**src/rtl/nx_instr_pkg.sv**
```systemverilog
// Shared types and constants for the instruction fetch sequencer.
// Holds instr_t, fetch_state_t and the fetch credit limit.
package nx_instr_pkg;

  localparam int INSTR_W       = 15;
  localparam int FETCH_CREDITS = 2;

  typedef logic [INSTR_W-1:0] instr_t;

  typedef enum logic [1:0] {
    IDLE,
    FETCH,
    DRAIN
  } fetch_state_t;

endpackage

```
**src/rtl/nx_instr_fetch_fifo.sv**
```systemverilog
// Two-entry synchronous FIFO carrying {last, data} to the core.
// Ports: clk, rst, push/wdata/wlast, pop/rdata/rlast, full, empty.
module nx_instr_fetch_fifo #(
  parameter int W = 15
) (
  input  logic         clk,
  input  logic         rst,
  input  logic         push,
  input  logic [W-1:0] wdata,
  input  logic         wlast,
  input  logic         pop,
  output logic [W-1:0] rdata,
  output logic         rlast,
  output logic         full,
  output logic         empty
);

  logic [W:0] mem [2];
  logic       wp;
  logic       rp;
  logic [1:0] cnt;

  always_ff @(posedge clk) begin
    if (rst) begin
      mem[0] <= '0;
      mem[1] <= '0;
      wp     <= 1'b0;
      rp     <= 1'b0;
      cnt    <= 2'd0;
    end else begin
      if (push) begin
        mem[wp] <= {wlast, wdata};
        wp      <= ~wp;
      end
      if (pop) begin
        rp <= ~rp;
      end
      cnt <= cnt + 2'(push) - 2'(pop);
    end
  end

  assign {rlast, rdata} = mem[rp];
  assign full           = (cnt == 2'd2);
  assign empty          = (cnt == 2'd0);

endmodule

```
**src/rtl/nx_instr_fetch.sv**
```systemverilog
// Streams instructions 0..populated-1 from the store to the core on trigger.
// Ports: clk_i, rst_i, populated_i, trigger_i, store_addr_o, store_rd_o,
//   store_data_i, store_stall_i, instr_data_o, instr_valid_o,
//   instr_last_o, instr_ready_i, busy_o, done_o.
// Option NX_INSTR_FETCH_OVERRUN_EN adds sticky output trigger_overrun_o.
module nx_instr_fetch #(
  parameter  int INSTR_WIDTH = 15,
  parameter  int MAX_INSTRS  = 512,
  localparam int ADDR_W      = $clog2(MAX_INSTRS)
) (
  input  logic                   clk_i,
  input  logic                   rst_i,
  input  logic [ADDR_W-1:0]      populated_i,
  input  logic                   trigger_i,
  output logic [ADDR_W-1:0]      store_addr_o,
  output logic                   store_rd_o,
  input  logic [INSTR_WIDTH-1:0] store_data_i,
  input  logic                   store_stall_i,
  output logic [INSTR_WIDTH-1:0] instr_data_o,
  output logic                   instr_valid_o,
  output logic                   instr_last_o,
  input  logic                   instr_ready_i,
  output logic                   busy_o,
  output logic                   done_o
`ifdef NX_INSTR_FETCH_OVERRUN_EN
  ,
  output logic                   trigger_overrun_o
`endif
);

  import nx_instr_pkg::*;

  fetch_state_t      state;
  logic [ADDR_W-1:0] addr_q;
  logic [ADDR_W-1:0] end_q;
  logic [1:0]        used_q;
  logic              pend_q;
  logic              pend_last_q;
  logic              done_q;

  logic              start;
  logic              credit_ok;
  logic              issue;
  logic              accept;
  logic              pop;
  logic              push;
  logic              last_addr;
  logic              head_last;
  logic              full;
  logic              empty;
  logic [ADDR_W-1:0] cur_addr;
  logic [ADDR_W-1:0] cur_end;

  // The first read goes out in the trigger cycle itself so that data
  // reaches the core two cycles after the trigger.
  assign start    = (state == IDLE) & trigger_i & ~done_q;
  assign cur_addr = (state == IDLE) ? '0 : addr_q;
  assign cur_end  = (state == IDLE) ? populated_i : end_q;

  assign pop  = instr_valid_o & instr_ready_i;
  assign push = pend_q & (~full | pop);

  // used_q counts buffered plus in-flight words; a same-cycle pop frees one.
  assign credit_ok = (used_q < 2'(FETCH_CREDITS)) | pop;
  assign issue     = credit_ok
                   & ((start & (|populated_i)) | (state == FETCH));
  assign accept    = issue & ~store_stall_i;
  assign last_addr = (cur_addr == cur_end - ADDR_W'(1));

  assign store_addr_o  = cur_addr;
  assign store_rd_o    = issue;
  assign instr_valid_o = ~empty;
  assign instr_last_o  = head_last & ~empty;
  assign busy_o        = (state != IDLE);
  assign done_o        = done_q;

  always_ff @(posedge clk_i) begin
    if (rst_i) begin
      state       <= IDLE;
      addr_q      <= '0;
      end_q       <= '0;
      used_q      <= 2'd0;
      pend_q      <= 1'b0;
      pend_last_q <= 1'b0;
      done_q      <= 1'b0;
    end else begin
      done_q      <= 1'b0;
      pend_q      <= accept;
      pend_last_q <= accept & last_addr;
      used_q      <= used_q + 2'(accept) - 2'(pop);
      if (accept) begin
        addr_q <= cur_addr + ADDR_W'(1);
      end else if (start) begin
        addr_q <= '0;
      end
      unique case (state)
        IDLE: begin
          if (start) begin
            end_q <= populated_i;
            if (populated_i == '0) begin
              done_q <= 1'b1;
            end else if (accept & last_addr) begin
              state <= DRAIN;
            end else begin
              state <= FETCH;
            end
          end
        end
        FETCH: begin
          if (accept & last_addr) begin
            state <= DRAIN;
          end
        end
        DRAIN: begin
          if (pop & instr_last_o) begin
            state  <= IDLE;
            done_q <= 1'b1;
          end
        end
        default: state <= IDLE;
      endcase
    end
  end

  nx_instr_fetch_fifo #(
    .W(INSTR_WIDTH)
  ) u_fifo (
    .clk   (clk_i),
    .rst   (rst_i),
    .push  (push),
    .wdata (store_data_i),
    .wlast (pend_last_q),
    .pop   (pop),
    .rdata (instr_data_o),
    .rlast (head_last),
    .full  (full),
    .empty (empty)
  );

`ifdef NX_INSTR_FETCH_OVERRUN_EN
  logic overrun_q;

  always_ff @(posedge clk_i) begin
    if (rst_i) begin
      overrun_q <= 1'b0;
    end else if (trigger_i & busy_o) begin
      overrun_q <= 1'b1;
    end
  end

  assign trigger_overrun_o = overrun_q;
`endif

endmodule

```
**config.mk**
```make
export PLATFORM = asap7
export DESIGN_NAME = nx_instr_fetch
export DESIGN_NICKNAME = d
export VERILOG_FILES = /design/src/rtl/nx_instr_pkg.sv /design/src/rtl/nx_instr_fetch_fifo.sv /design/src/rtl/nx_instr_fetch.sv
export SDC_FILE = /design/constraint.sdc
export NUM_CORES = 1
export LEC_CHECK = 0
export BUFFER_PORTS_ARGS = -buffer_cell BUFx2_ASAP7_75t_R
export CORE_UTILIZATION = 45
export CORNER = TC
export CTS_CLUSTER_DIAMETER = 5
export DETAILED_ROUTE_END_ITERATION = 7
export PLACE_DENSITY = 0.76
export SYNTH_ARGS = -nofsm -noshare
export SYNTH_HDL_FRONTEND = slang
export SYNTH_SLANG_ARGS = --single-unit
```
**constraint.sdc**
```tcl
# times in ps, capacitances in fF
create_clock -name clk_i -period 480 [get_ports clk_i]
set_clock_uncertainty 20 [all_clocks]
set_input_delay 96 -clock clk_i [delete_from_list [all_inputs] [get_ports clk_i]]
set_output_delay 96 -clock clk_i [all_outputs]
set_load 10 [all_outputs]
```
==> metrics list, run 1 <==
- Run status: complete, no violations
- The post-route netlist has 34.6% of its cells at a drive strength greater than 1.
- Drc violations: 0
* Worst relative slew slack: just over 60%
- For this run, the number of Yosys warnings is 1.
- Data on the critical path arrives at its endpoint at 342 ps.
- After layout, the worst setup slack is 22.1 ps.
* Area growth, synth to finish: 12.4%
- Synthesis instantiated 40 different standard cells from the library.
- Cts-stage hold buffer count: 0
- Dominant register cell in the synthesized netlist: DFFHQNx1_ASAP7_75t_R
- The setup path with the least slack is of type register to output port.
- Cell leakage power: 0.0503 uW
- Clock-pin slew was measured on the worst setup and hold paths at between 30 and 40 ps.
- Violation count after the first detailed-route iteration: 112
* Height of the die: 12.6 um
- The critical path goes through AND2x4 > INVx4 > BUFx3 > AND2x2 > BUFx2.
- Sequential-to-total area share from yosys stat: 35.8%
- Total standard cell area after synthesis: 50.5 um^2
- The max-slew violation count was 0.
- Fin nets: 489
- Final Hold Violating Endpoints: 0
- # clock sinks: 62
- Power Density: 6080 nW/um^2
- The routed design has between 900 and 1000 um of wire.
* Worst voltage drop across the vdd grid: around 3.3 mV
- Number of top-level pins: 58
* Maximum number of pins on one net before global-route repair: 31
- Among cell families on the critical path, the largest total delay comes from buffers and inverters.
- Setup Total Neg Slack: 0 ps
- Counting flops with an async set or reset pin after synthesis yields a share of 0%.
* Antenna viol nets, final: 0
* End point of the most critical hold path: u_fifo.mem[1][12]
- CTS H-tree depth: 3
- Ratio of final minimum period to clock period: a little over nine tenths
- HPWL after detailed placement: a little under 700 um
- A synthesized cell averages 0.123 um^2.
- Residual overflow from global routing: 0
* Std-Cell Rows: 38
* Combined global-route utilization of all metal layers: 7.32%
- Startpoint of the lowest-slack register-to-register path: state[1]
- Synthesized netlist cell count: 412
* Count of buffers added by post-CTS timing repair for setup: 0
- Routability congestion estimate from global placement: 0.508
* Achievable Freq: roughly 2.2 GHz
* CTS max path bufs: 2
* Cell type of the slowest stage on the worst timing path: DFFHQNx1_ASAP7_75t_R
- The worst hold path begins at store_data_i[12].
- Crit path time final: 458 ps
- Counting every net in the synthesized netlist gives 441.
- The number of placed instances, taps included, is 525.
* Register bit total from synthesis: 62
* Width of the die: 12.6 um
- Endpoint of the most critical register-to-register path: pend_last_q
- Max Cap Viol: 0
* Core box area: 108 um^2
- Sum of buffers and inverters on the critical path: 3
* Actual transition at the worst max-transition pin: between 100 and 150 ps
* Worst hold path depth: 2
* Filler instances: 579
- Counting the buffers created by CTS gives 9.
- The worst register-to-register path has a depth of 9.
- Data on the critical path is required at its endpoint by 364 ps.
* Drt wl/cell: 1.76 um
- Post-Place Setup Slack: 67.5 ps
- Critical path launch point type: register
* Worst min-delay path category: primary input to register
- CTS root buffer: BUFx2_ASAP7_75t_R
- The worst register-to-register path has a setup slack of 62 ps.
* Die footprint: 159 um^2
* Global-route wire length before repair: 1560 um
* Crit path largest cell delay: 83 ps
* Post-CTS resize count: 0
- Dividing the detail-routed via count by the number of cells gives 6.77.
- Clock latency reported for the late side of the worst-skew pair: about 65 ps
- In this run the tool buffered the top-level ports with 57 buffer cells.
- TritonCTS clock tree: built
* Iteration count of the initial detailed-routing pass: 4
* RSZ-0062 raised after global routing: no
- Ant. Diodes: 0
* CP endpoint kind: output port
- Effective utilization at floorplan: roughly 47%
* Via count: 3,661
- Final-report setup violation count: 0
* Number of standard cells in the final layout excluding fillers: about 540
- Biggest fanout along the worst timing path: 19
- Via count of the first global-routing pass: between 3,000 and 4,000
-- sequential cells by signal, indices dropped and copies added (netlist names), 2 cells and up, named ones only --
register	flops
addr_q	9
u_fifo.mem	32
state	2
u_fifo.cnt	2
end_q	9
used_q	2
-- cells by family after synthesis --
kind of cell / count (synthesis) / synth area share, %
adder cells (fa/ha/maj): 1 / 0.260
AO/OA/AOI/OAI: 109 / 24.2
flip-flops: 62 / 35.8
XOR/XNOR: 15 / 4.76
AND/OR/NAND/NOR: 139 / 25.3
buffers and inverters: 86 / 9.67
-- metal layers --
metal | share of wire [%] | vias up | routed length (um) | GRT usage, %
M1 | - | 1508 | - | -
M2 | 39 | 1901 | 368 | 16.4
M3 | 49 | 222 | 465 | 14.8
M4 | 10 | 30 | 96 | 2.66
M5 | 2.2 | 0 | 21 | 1.81
M6 | 0 | 0 | 0 | 0
M7 | 0 | - | 0 | 0
-- worst reg2reg max path, stage delays in order, from the launching register on --
cell and delay, ps:
DFFHQNx1_ASAP7_75t_R 83, AND2x4_ASAP7_75t_R 49, INVx4_ASAP7_75t_R 34, BUFx3_ASAP7_75t_R 41, AND3x1_ASAP7_75t_R 30, OA222x2_ASAP7_75t_R 36
AND3x1_ASAP7_75t_R 28, XNOR2x2_ASAP7_75t_R 37, AOI21x1_ASAP7_75t_R 20, AND3x2_ASAP7_75t_R 32
-- layout make-up --
cell class	count	area (um^2)	share of cell area, %
Clock buffer	9	0.656	1.16
Clock inverter	7	0.904	1.59
Tap cell	76	2.22	3.91
Multi-Input combinational cell	264	27.5	48.5
Timing Repair Buffer	62	4.65	8.20
Sequential cell	62	18.1	31.9
Inverter	61	2.71	4.78
-- worst max path at each step --
stage          startpoint  depth (start not counted)               to  slack, ps
3_5_place_dp     state[1]                          8      pend_last_q         68
6_report         state[1]                          5  store_addr_o[3]         22
5_1_grt          state[1]                          5  store_addr_o[3]          9
3_3_place_gp     state[1]                          8      pend_last_q         72
4_1_cts          state[1]                          5  store_addr_o[3]         24
2_1_floorplan    state[0]                         10      pend_last_q        103
-- layout by cell type (no fill, tap or decap), types with 4 or more instances in the layout --
cell type	count
AND4x1_ASAP7_75t_R	5
AOI21x1_ASAP7_75t_R	8
AND2x2_ASAP7_75t_R	17
OR4x1_ASAP7_75t_R	8
AND3x1_ASAP7_75t_R	28
OR3x1_ASAP7_75t_R	15
INVx1_ASAP7_75t_R	60
OA211x2_ASAP7_75t_R	14
AO32x1_ASAP7_75t_R	19
BUFx2_ASAP7_75t_R	66
NAND2x1_ASAP7_75t_R	36
AO21x1_ASAP7_75t_R	29
NOR2x1_ASAP7_75t_R	18
BUFx3_ASAP7_75t_R	4
DFFHQNx1_ASAP7_75t_R	62
XNOR2x2_ASAP7_75t_R	11
OR2x2_ASAP7_75t_R	4
OAI21x1_ASAP7_75t_R	4
OA21x2_ASAP7_75t_R	22
XOR2x2_ASAP7_75t_R	4
-- through the flow --
step	power (uW)	area [um^2]	util (%)	hold WS, ps
after floorplan	245	50.5	-	43.5
after global placement	257	55.2	51.1	44.6
after detailed placement	258	55.2	51.1	44.9
after CTS	347	56.7	52.5	23.2
after global routing	356	56.7	52.5	18.9
final	345	56.7	52.5	25.5
-- report_power, final --
part	internal (uW)	switching, uW	leakage [uW]
Combinational	35.8	48.1	0.0351
Clock	27.7	66.3	0.00147
Sequential	160	6.86	0.0137
-- synth_stat cells (all sizes together), types with 2 or more instances --
library cell	count	area, um^2
AND2	18	1.63
AND3	29	2.55
AND4	6	0.627
AO21	29	2.54
AO22	3	0.394
AO221	2	0.292
AO32	19	2.22
AOI21	8	0.933
BUF	25	2.17
DFFHQN	62	18.1
INV	61	2.71
NAND2	36	3.15
NAND3	2	0.321
NOR2	18	1.57
OA21	22	2.25
OA211	14	1.63
OA31	2	0.437
OAI21	4	0.467
OR2	5	0.525
OR3	15	1.31
OR4	8	0.816
XNOR2	11	1.76
XOR2	4	0.642
Power figures use the tool's default switching activity.
==> run 2, diff against run 1 <==
Settings changed: CAP_MARGIN set to 25, CORE_UTILIZATION 45 to 30, PLACE_DENSITY 0.76 to 0.58, TNS_END_PERCENT set to 100.
==> metrics list, run 2 (synthesized netlist as in run 1, its figures left out) <==
- CTS max path bufs: 2
- Cell type of the slowest stage on the worst timing path: DFFHQNx1_ASAP7_75t_R
- For the pin with the worst max-slew slack, the measured transition is roughly 120 ps.
- In this run the register-to-register setup slack is 66 ps.
- Grouping stages by cell kind, the critical path spends the most delay in buffers and inverters.
- In this run the vertical extent of the chip is around 15 um.
- CTS built an H-tree with a depth of 3.
- Summed over all failing endpoints, the final setup total negative slack is 0 ps.
- Post-DR vias/cell: 6.49
- The count of nets left with antenna violations once routing finished came out at 0.
- In the final layout, the registers with the most flip-flops are u_fifo.mem (32), addr_q (9), end_q (9).
- Combined global-route utilization of all metal layers: 5.90%
- # clock sinks: 62
- Ant. Diodes: 0
* Clock-pin slew of the registers on the worst-case setup and hold paths: 23 ps
- Row generation in the floorplan step produced 47 rows.
- The first TritonRoute pass finished after 2 iterations.
- The via count of the first global-routing pass came to 3,482.
* Area growth, synth to finish: 14.9%
- Total wirelength of the detailed-routed design: 1060 um
- Port buffering added 57 buffers.
- Amount of wire on M3 after detailed routing: 518 um
- Max-cap violations in this run came to 0.
* Crit path time final: 454 ps
- Final-report setup violation count: 0
- After detailed routing, the M4 layer carries 89 um of wire.
- Critical path launch point type: register
- TritonCTS built the clock tree.
* RSZ-0062 raised after global routing: no
* Post-layout util: 35.4%
* M2 WL: between 400 and 500 um
- In this run the static leakage power is 0.0519 uW.
- Routability congestion estimate from global placement: around 0.55
- Global-route wire length before repair: 1690 um
- The root buffer cell chosen for the clock tree is BUFx4_ASAP7_75t_R.
- Final Hold Violating Endpoints: 0
* Die footprint: 224 um^2
- Sum of buffers and inverters on the critical path: 3
- Max reg flops: 32
- Achievable Freq: 2.20 GHz
* Worst min-delay path category: primary input to register
* Required time at the worst-slack endpoint: 364 ps
* Run status: complete, no violations
* Most common cell after layout, fill and taps aside: DFFHQNx1_ASAP7_75t_R
- After layout, the worst path uses 94.7% of the clock period.
- For this design the top-level I/O count stands at 58.
- In this design, the stage delay of the slowest critical-path cell is just under 80 ps.
- In this run the tightest slew margin relative to its limit is 61.5%.
* Register name with the most flops: u_fifo.mem
- Once the clock tree was built, the resizer swapped 0 gates to a different size.
- Residual overflow from global routing: 0
- Of all nets on the critical path, the largest fanout is 19.
* Core box area: around 160 um^2
* Width of the die: around 15 um
* Clock latency reported for the late side of the worst-skew pair: about 64 ps
* Fraction of layout instances using a drive strength above 1: 34.8%
* CP endpoint kind: output port
- Worst voltage drop across the vdd grid: between 1.5 and 2 mV
* Crit-path cells: AND2x4 > INVx4 > BUFx3 > AND2x2 > BUFx2
* Final max-slew violation count: 0
* Cts-stage hold buffer count: 0
* Violation count after the first detailed-route iteration: 38
- In the layout the commonest cells are DFFHQNx1_ASAP7_75t_R (62), INVx1_ASAP7_75t_R (60), BUFx2_ASAP7_75t_R (57).
- Effective utilization at floorplan: 30.8%
- Post-CTS timing repair inserted 0 buffers for setup.
- Drc violations: 0
- For this run, the post-layout net count is 490.
- Power Density: 6890 nW/um^2
- In this run, CTS created clock tree buffers numbering 9.
* Maximum number of pins on one net before global-route repair: 29
- HPWL after detailed placement: 763 um
- On the final layout, the worst hold slack is 32.8 ps.
* Via count: about 3,600
- After detailed routing, the average wire length per cell comes to 1.90 um.
- Data arrives at the worst endpoint at 338 ps.
- The critical path is of the register to output port type.
run 2: metal layers:
layer	vias up	GRT usage (%)	part of all wire [%]
M7	-	0	0
M6	0	0	0
M5	0	1.56	2.4
M4	25	2.73	8.4
M3	156	11.8	49
M2	1944	12.6	40
M1	1510	-	-
run 2: layout make-up:
cell class / instances / area, um^2
clock buffers: 12 / 1.91
clock inverters: 4 / 0.379
fillers: 837 / 106
inverters: 61 / 2.71
multi-input cells: 264 / 27.5
flip-flops and latches: 62 / 18.1
well taps: 94 / 2.74
repair buffers: 63 / 4.68
run 2: path summary, 6_finish.rpt:
path / from / to / cells after the start
max: state[1] / store_addr_o[5] / 5
min: store_data_i[3] / u_fifo.mem[1][3] / 2
max reg2reg: state[1] / pend_last_q / 9
min reg2reg: pend_last_q / u_fifo.mem[1][15] / 2
run 2: per-stage QoR:
stage                     total power, uW  instance area [um^2]  setup slack (ps)  instances
after global routing                  412                  58.0              12.7        560
after detailed placement              259                  55.7              65.1        544
after CTS                             403                  58.0              28.0        560
after floorplan                       245                  50.5               103        412
final                                 400                  58.0              25.6        560
after global placement                258                  55.7              70.7        544
run 2: where the power goes:
group / switching, uW / total, uW / internal (uW)
clock: 64.1 / 148 / 83.4
combinational: 48.5 / 84.4 / 35.8
sequential: 6.91 / 168 / 161
==> run 3, diff against run 2 <==
Settings changed: BUFFER_PORTS_ARGS -buffer_cell BUFx2_ASAP7_75t_R to -buffer_cell BUFx3_ASAP7_75t_R, PLACE_DENSITY 0.58 to 0.6.
Clock period 480 ps to 390 ps, I/O delays scaled along.
==> metrics list, run 3 (synthesized netlist as in run 1, its figures left out) <==
- The tightest min-delay check is of the primary input to register type.
- Iteration count of the initial detailed-routing pass: 3
* Antenna viol nets, final: 0
* Crit path time final: about 380 ps
- The root buffer cell chosen for the clock tree is BUFx4_ASAP7_75t_R.
* Via count: 3,793
- Measured along the y axis, the die boundary spans 15.0 um.
* Via count of the first global-routing pass: 3,516
- Ratio of final minimum period to clock period: 96.7%
- Residual overflow from global routing: 0
* Drc violations: 0
* Arrival time at the worst endpoint: 279 ps
- In this run the power density over the cells is approximately 8900 nW/um^2.
- Sum of buffers and inverters on the critical path: 2
- Global routing used 5.81% of the available tracks across all layers.
- Filler instances: 813
- Clock latency reported for the late side of the worst-skew pair: roughly 64 ps
* Cell family with the largest share of critical-path delay: simple AND/OR/NAND/NOR gates
* Ant. Diodes: 0
* Effective utilization at floorplan: between 30% and 40%
* Crit path largest cell delay: roughly 59 ps
* Routability congestion estimate from global placement: 0.545
- Detailed placement ended at an HPWL of 774 um.
- The total area inside the core boundary comes to 164 um^2.
- Register name with the most flops: u_fifo.mem
- Clock-pin slew of the registers on the worst-case setup and hold paths: roughly 24 ps
- Start-to-end type of the worst setup path: register to output port
* Largest registers: u_fifo.mem (32), addr_q (9), end_q (9)
- Setup repair after global routing left no endpoint under its margin.
* Cell type of the slowest stage on the worst timing path: DFFHQNx1_ASAP7_75t_R
* Setup Total Neg Slack: 0 ps
* Crit-path cells: BUFx3 > AND4x1 > OA31x2 > OR2x2 > AND2x2 > BUFx6f
* Max reg flops: 32
* CTS H-tree depth: 3
- In this run, the number of DRC markers left after iteration 0 of detailed routing was 90.
- STA classifies the critical path endpoint as an output port.
* Fin nets: around 500
- The count of buffers added on input and output ports is 57.
- Final Hold Violating Endpoints: 0
- The run finished with clean final reports.
- Total wirelength of the detailed-routed design: 1070 um
* Biggest fanout along the worst timing path: 4
- Cells fill between 30% and 40% of the core in the end.
- Final-report setup violation count: 0
* Die footprint: 224 um^2
* Num CTS Buffers: 9
* Worst relative slew slack: 62.4%
* Maximum number of pins on one net before global-route repair: 31
* Critical path launch point type: register
- Global-route wire length before repair: between 1500 and 2000 um
* Hold slack final: 11.8 ps
* Std-Cell Rows: 47
* Drt wl/cell: 1.87 um
- Width of the die: 15.0 um
- Counting every sink on the clock net gives 62.
- CTS max path bufs: 2
- IR analysis of the VDD net gives a maximum drop of approximately 2.5 mV.
- Final max-slew violation count: 0
- The tool flagged a number of max-cap violations equal to 0.
* Fraction of layout instances using a drive strength above 1: 36.3%
- 58 I/O pins were placed.
- Most common cell after layout, fill and taps aside: BUFx3_ASAP7_75t_R
- For the pin with the worst max-slew slack, the measured transition is 120 ps.
- At the worst endpoint, the required time is 292 ps.
- TritonCTS built the clock tree.
- Most frequent cells in the layout: BUFx3_ASAP7_75t_R (72), DFFHQNx1_ASAP7_75t_R (62), INVx1_ASAP7_75t_R (60)
- From synthesis to final layout, the design area changed by 19.8%.
- Cts-stage hold buffer count: 0
- After detailed routing, the number of vias per cell comes to 6.64.
* Achievable Freq: 2.65 GHz
- Cell leakage power: 0.0574 uW
run 3: changes by cell type in the layout (fill, tap and decap cells not counted), sizes merged:
cell	change
BUF	+13
INV	-2
run 3: what timing repair did:
| item | CTS | global route |
|---|---|---|
| gates cloned | 0 | 0 |
| resized for setup | 1 | 1 |
| endpoints found under the setup margin | 1 | 1 |
| setup buffers | 3 | 3 |
| pin swaps | 0 | 2 |
run 3: routing by layer:
| metal | GRT usage, % | vias to the layer above | wire length [um] |
|---|---|---|---|
| M1 | - | 1532 | - |
| M2 | 12.7 | 2046 | 431 |
| M3 | 11.6 | 190 | 524 |
| M4 | 2.46 | 25 | 93 |
| M5 | 1.42 | 0 | 20 |
| M6 | 0 | 0 | 0 |
| M7 | 0 | - | 0 |
run 3: per-stage QoR:
step                      cell area, um^2  std cells  setup slack (ps)  total power, uW
after detailed placement             57.1        549              27.9              324
after CTS                            60.2        568              1.61              540
after global routing                 60.5        571              1.20              553
after global placement               57.1        549              30.2              323
after floorplan                      50.5        412              12.6              302
final                                60.5        571              12.7              539
run 3: area by class of cell:
class / instances / area (um^2) / area share (%)
multi-input combinational: 264 / 27.5 / 45.5
tap: 94 / 2.74 / 4.53
inverter: 61 / 2.71 / 4.48
clock buffer: 14 / 2.64 / 4.36
clock inverter: 2 / 0.219 / 0.361
timing repair buffer: 74 / 6.59 / 10.9
sequential: 62 / 18.1 / 29.9
run 3: path summary, 6_finish.rpt:
path / start / to / slack (ps) / depth (start not counted)
worst max-delay path: state[0] / store_rd_o / 13 / 6
worst max register to register: state[0] / pend_last_q / 15 / 9
worst min register to register: pend_last_q / u_fifo.mem[1][15] / 46 / 2
worst min-delay path: store_data_i[13] / u_fifo.mem[1][13] / 12 / 2
run 3: where the power goes:
part	switching [uW]	total, uW	internal, uW
clock	79.2	221	142
sequential	7.90	206	198
combinational	61.1	112	50.9
total	148	539	391
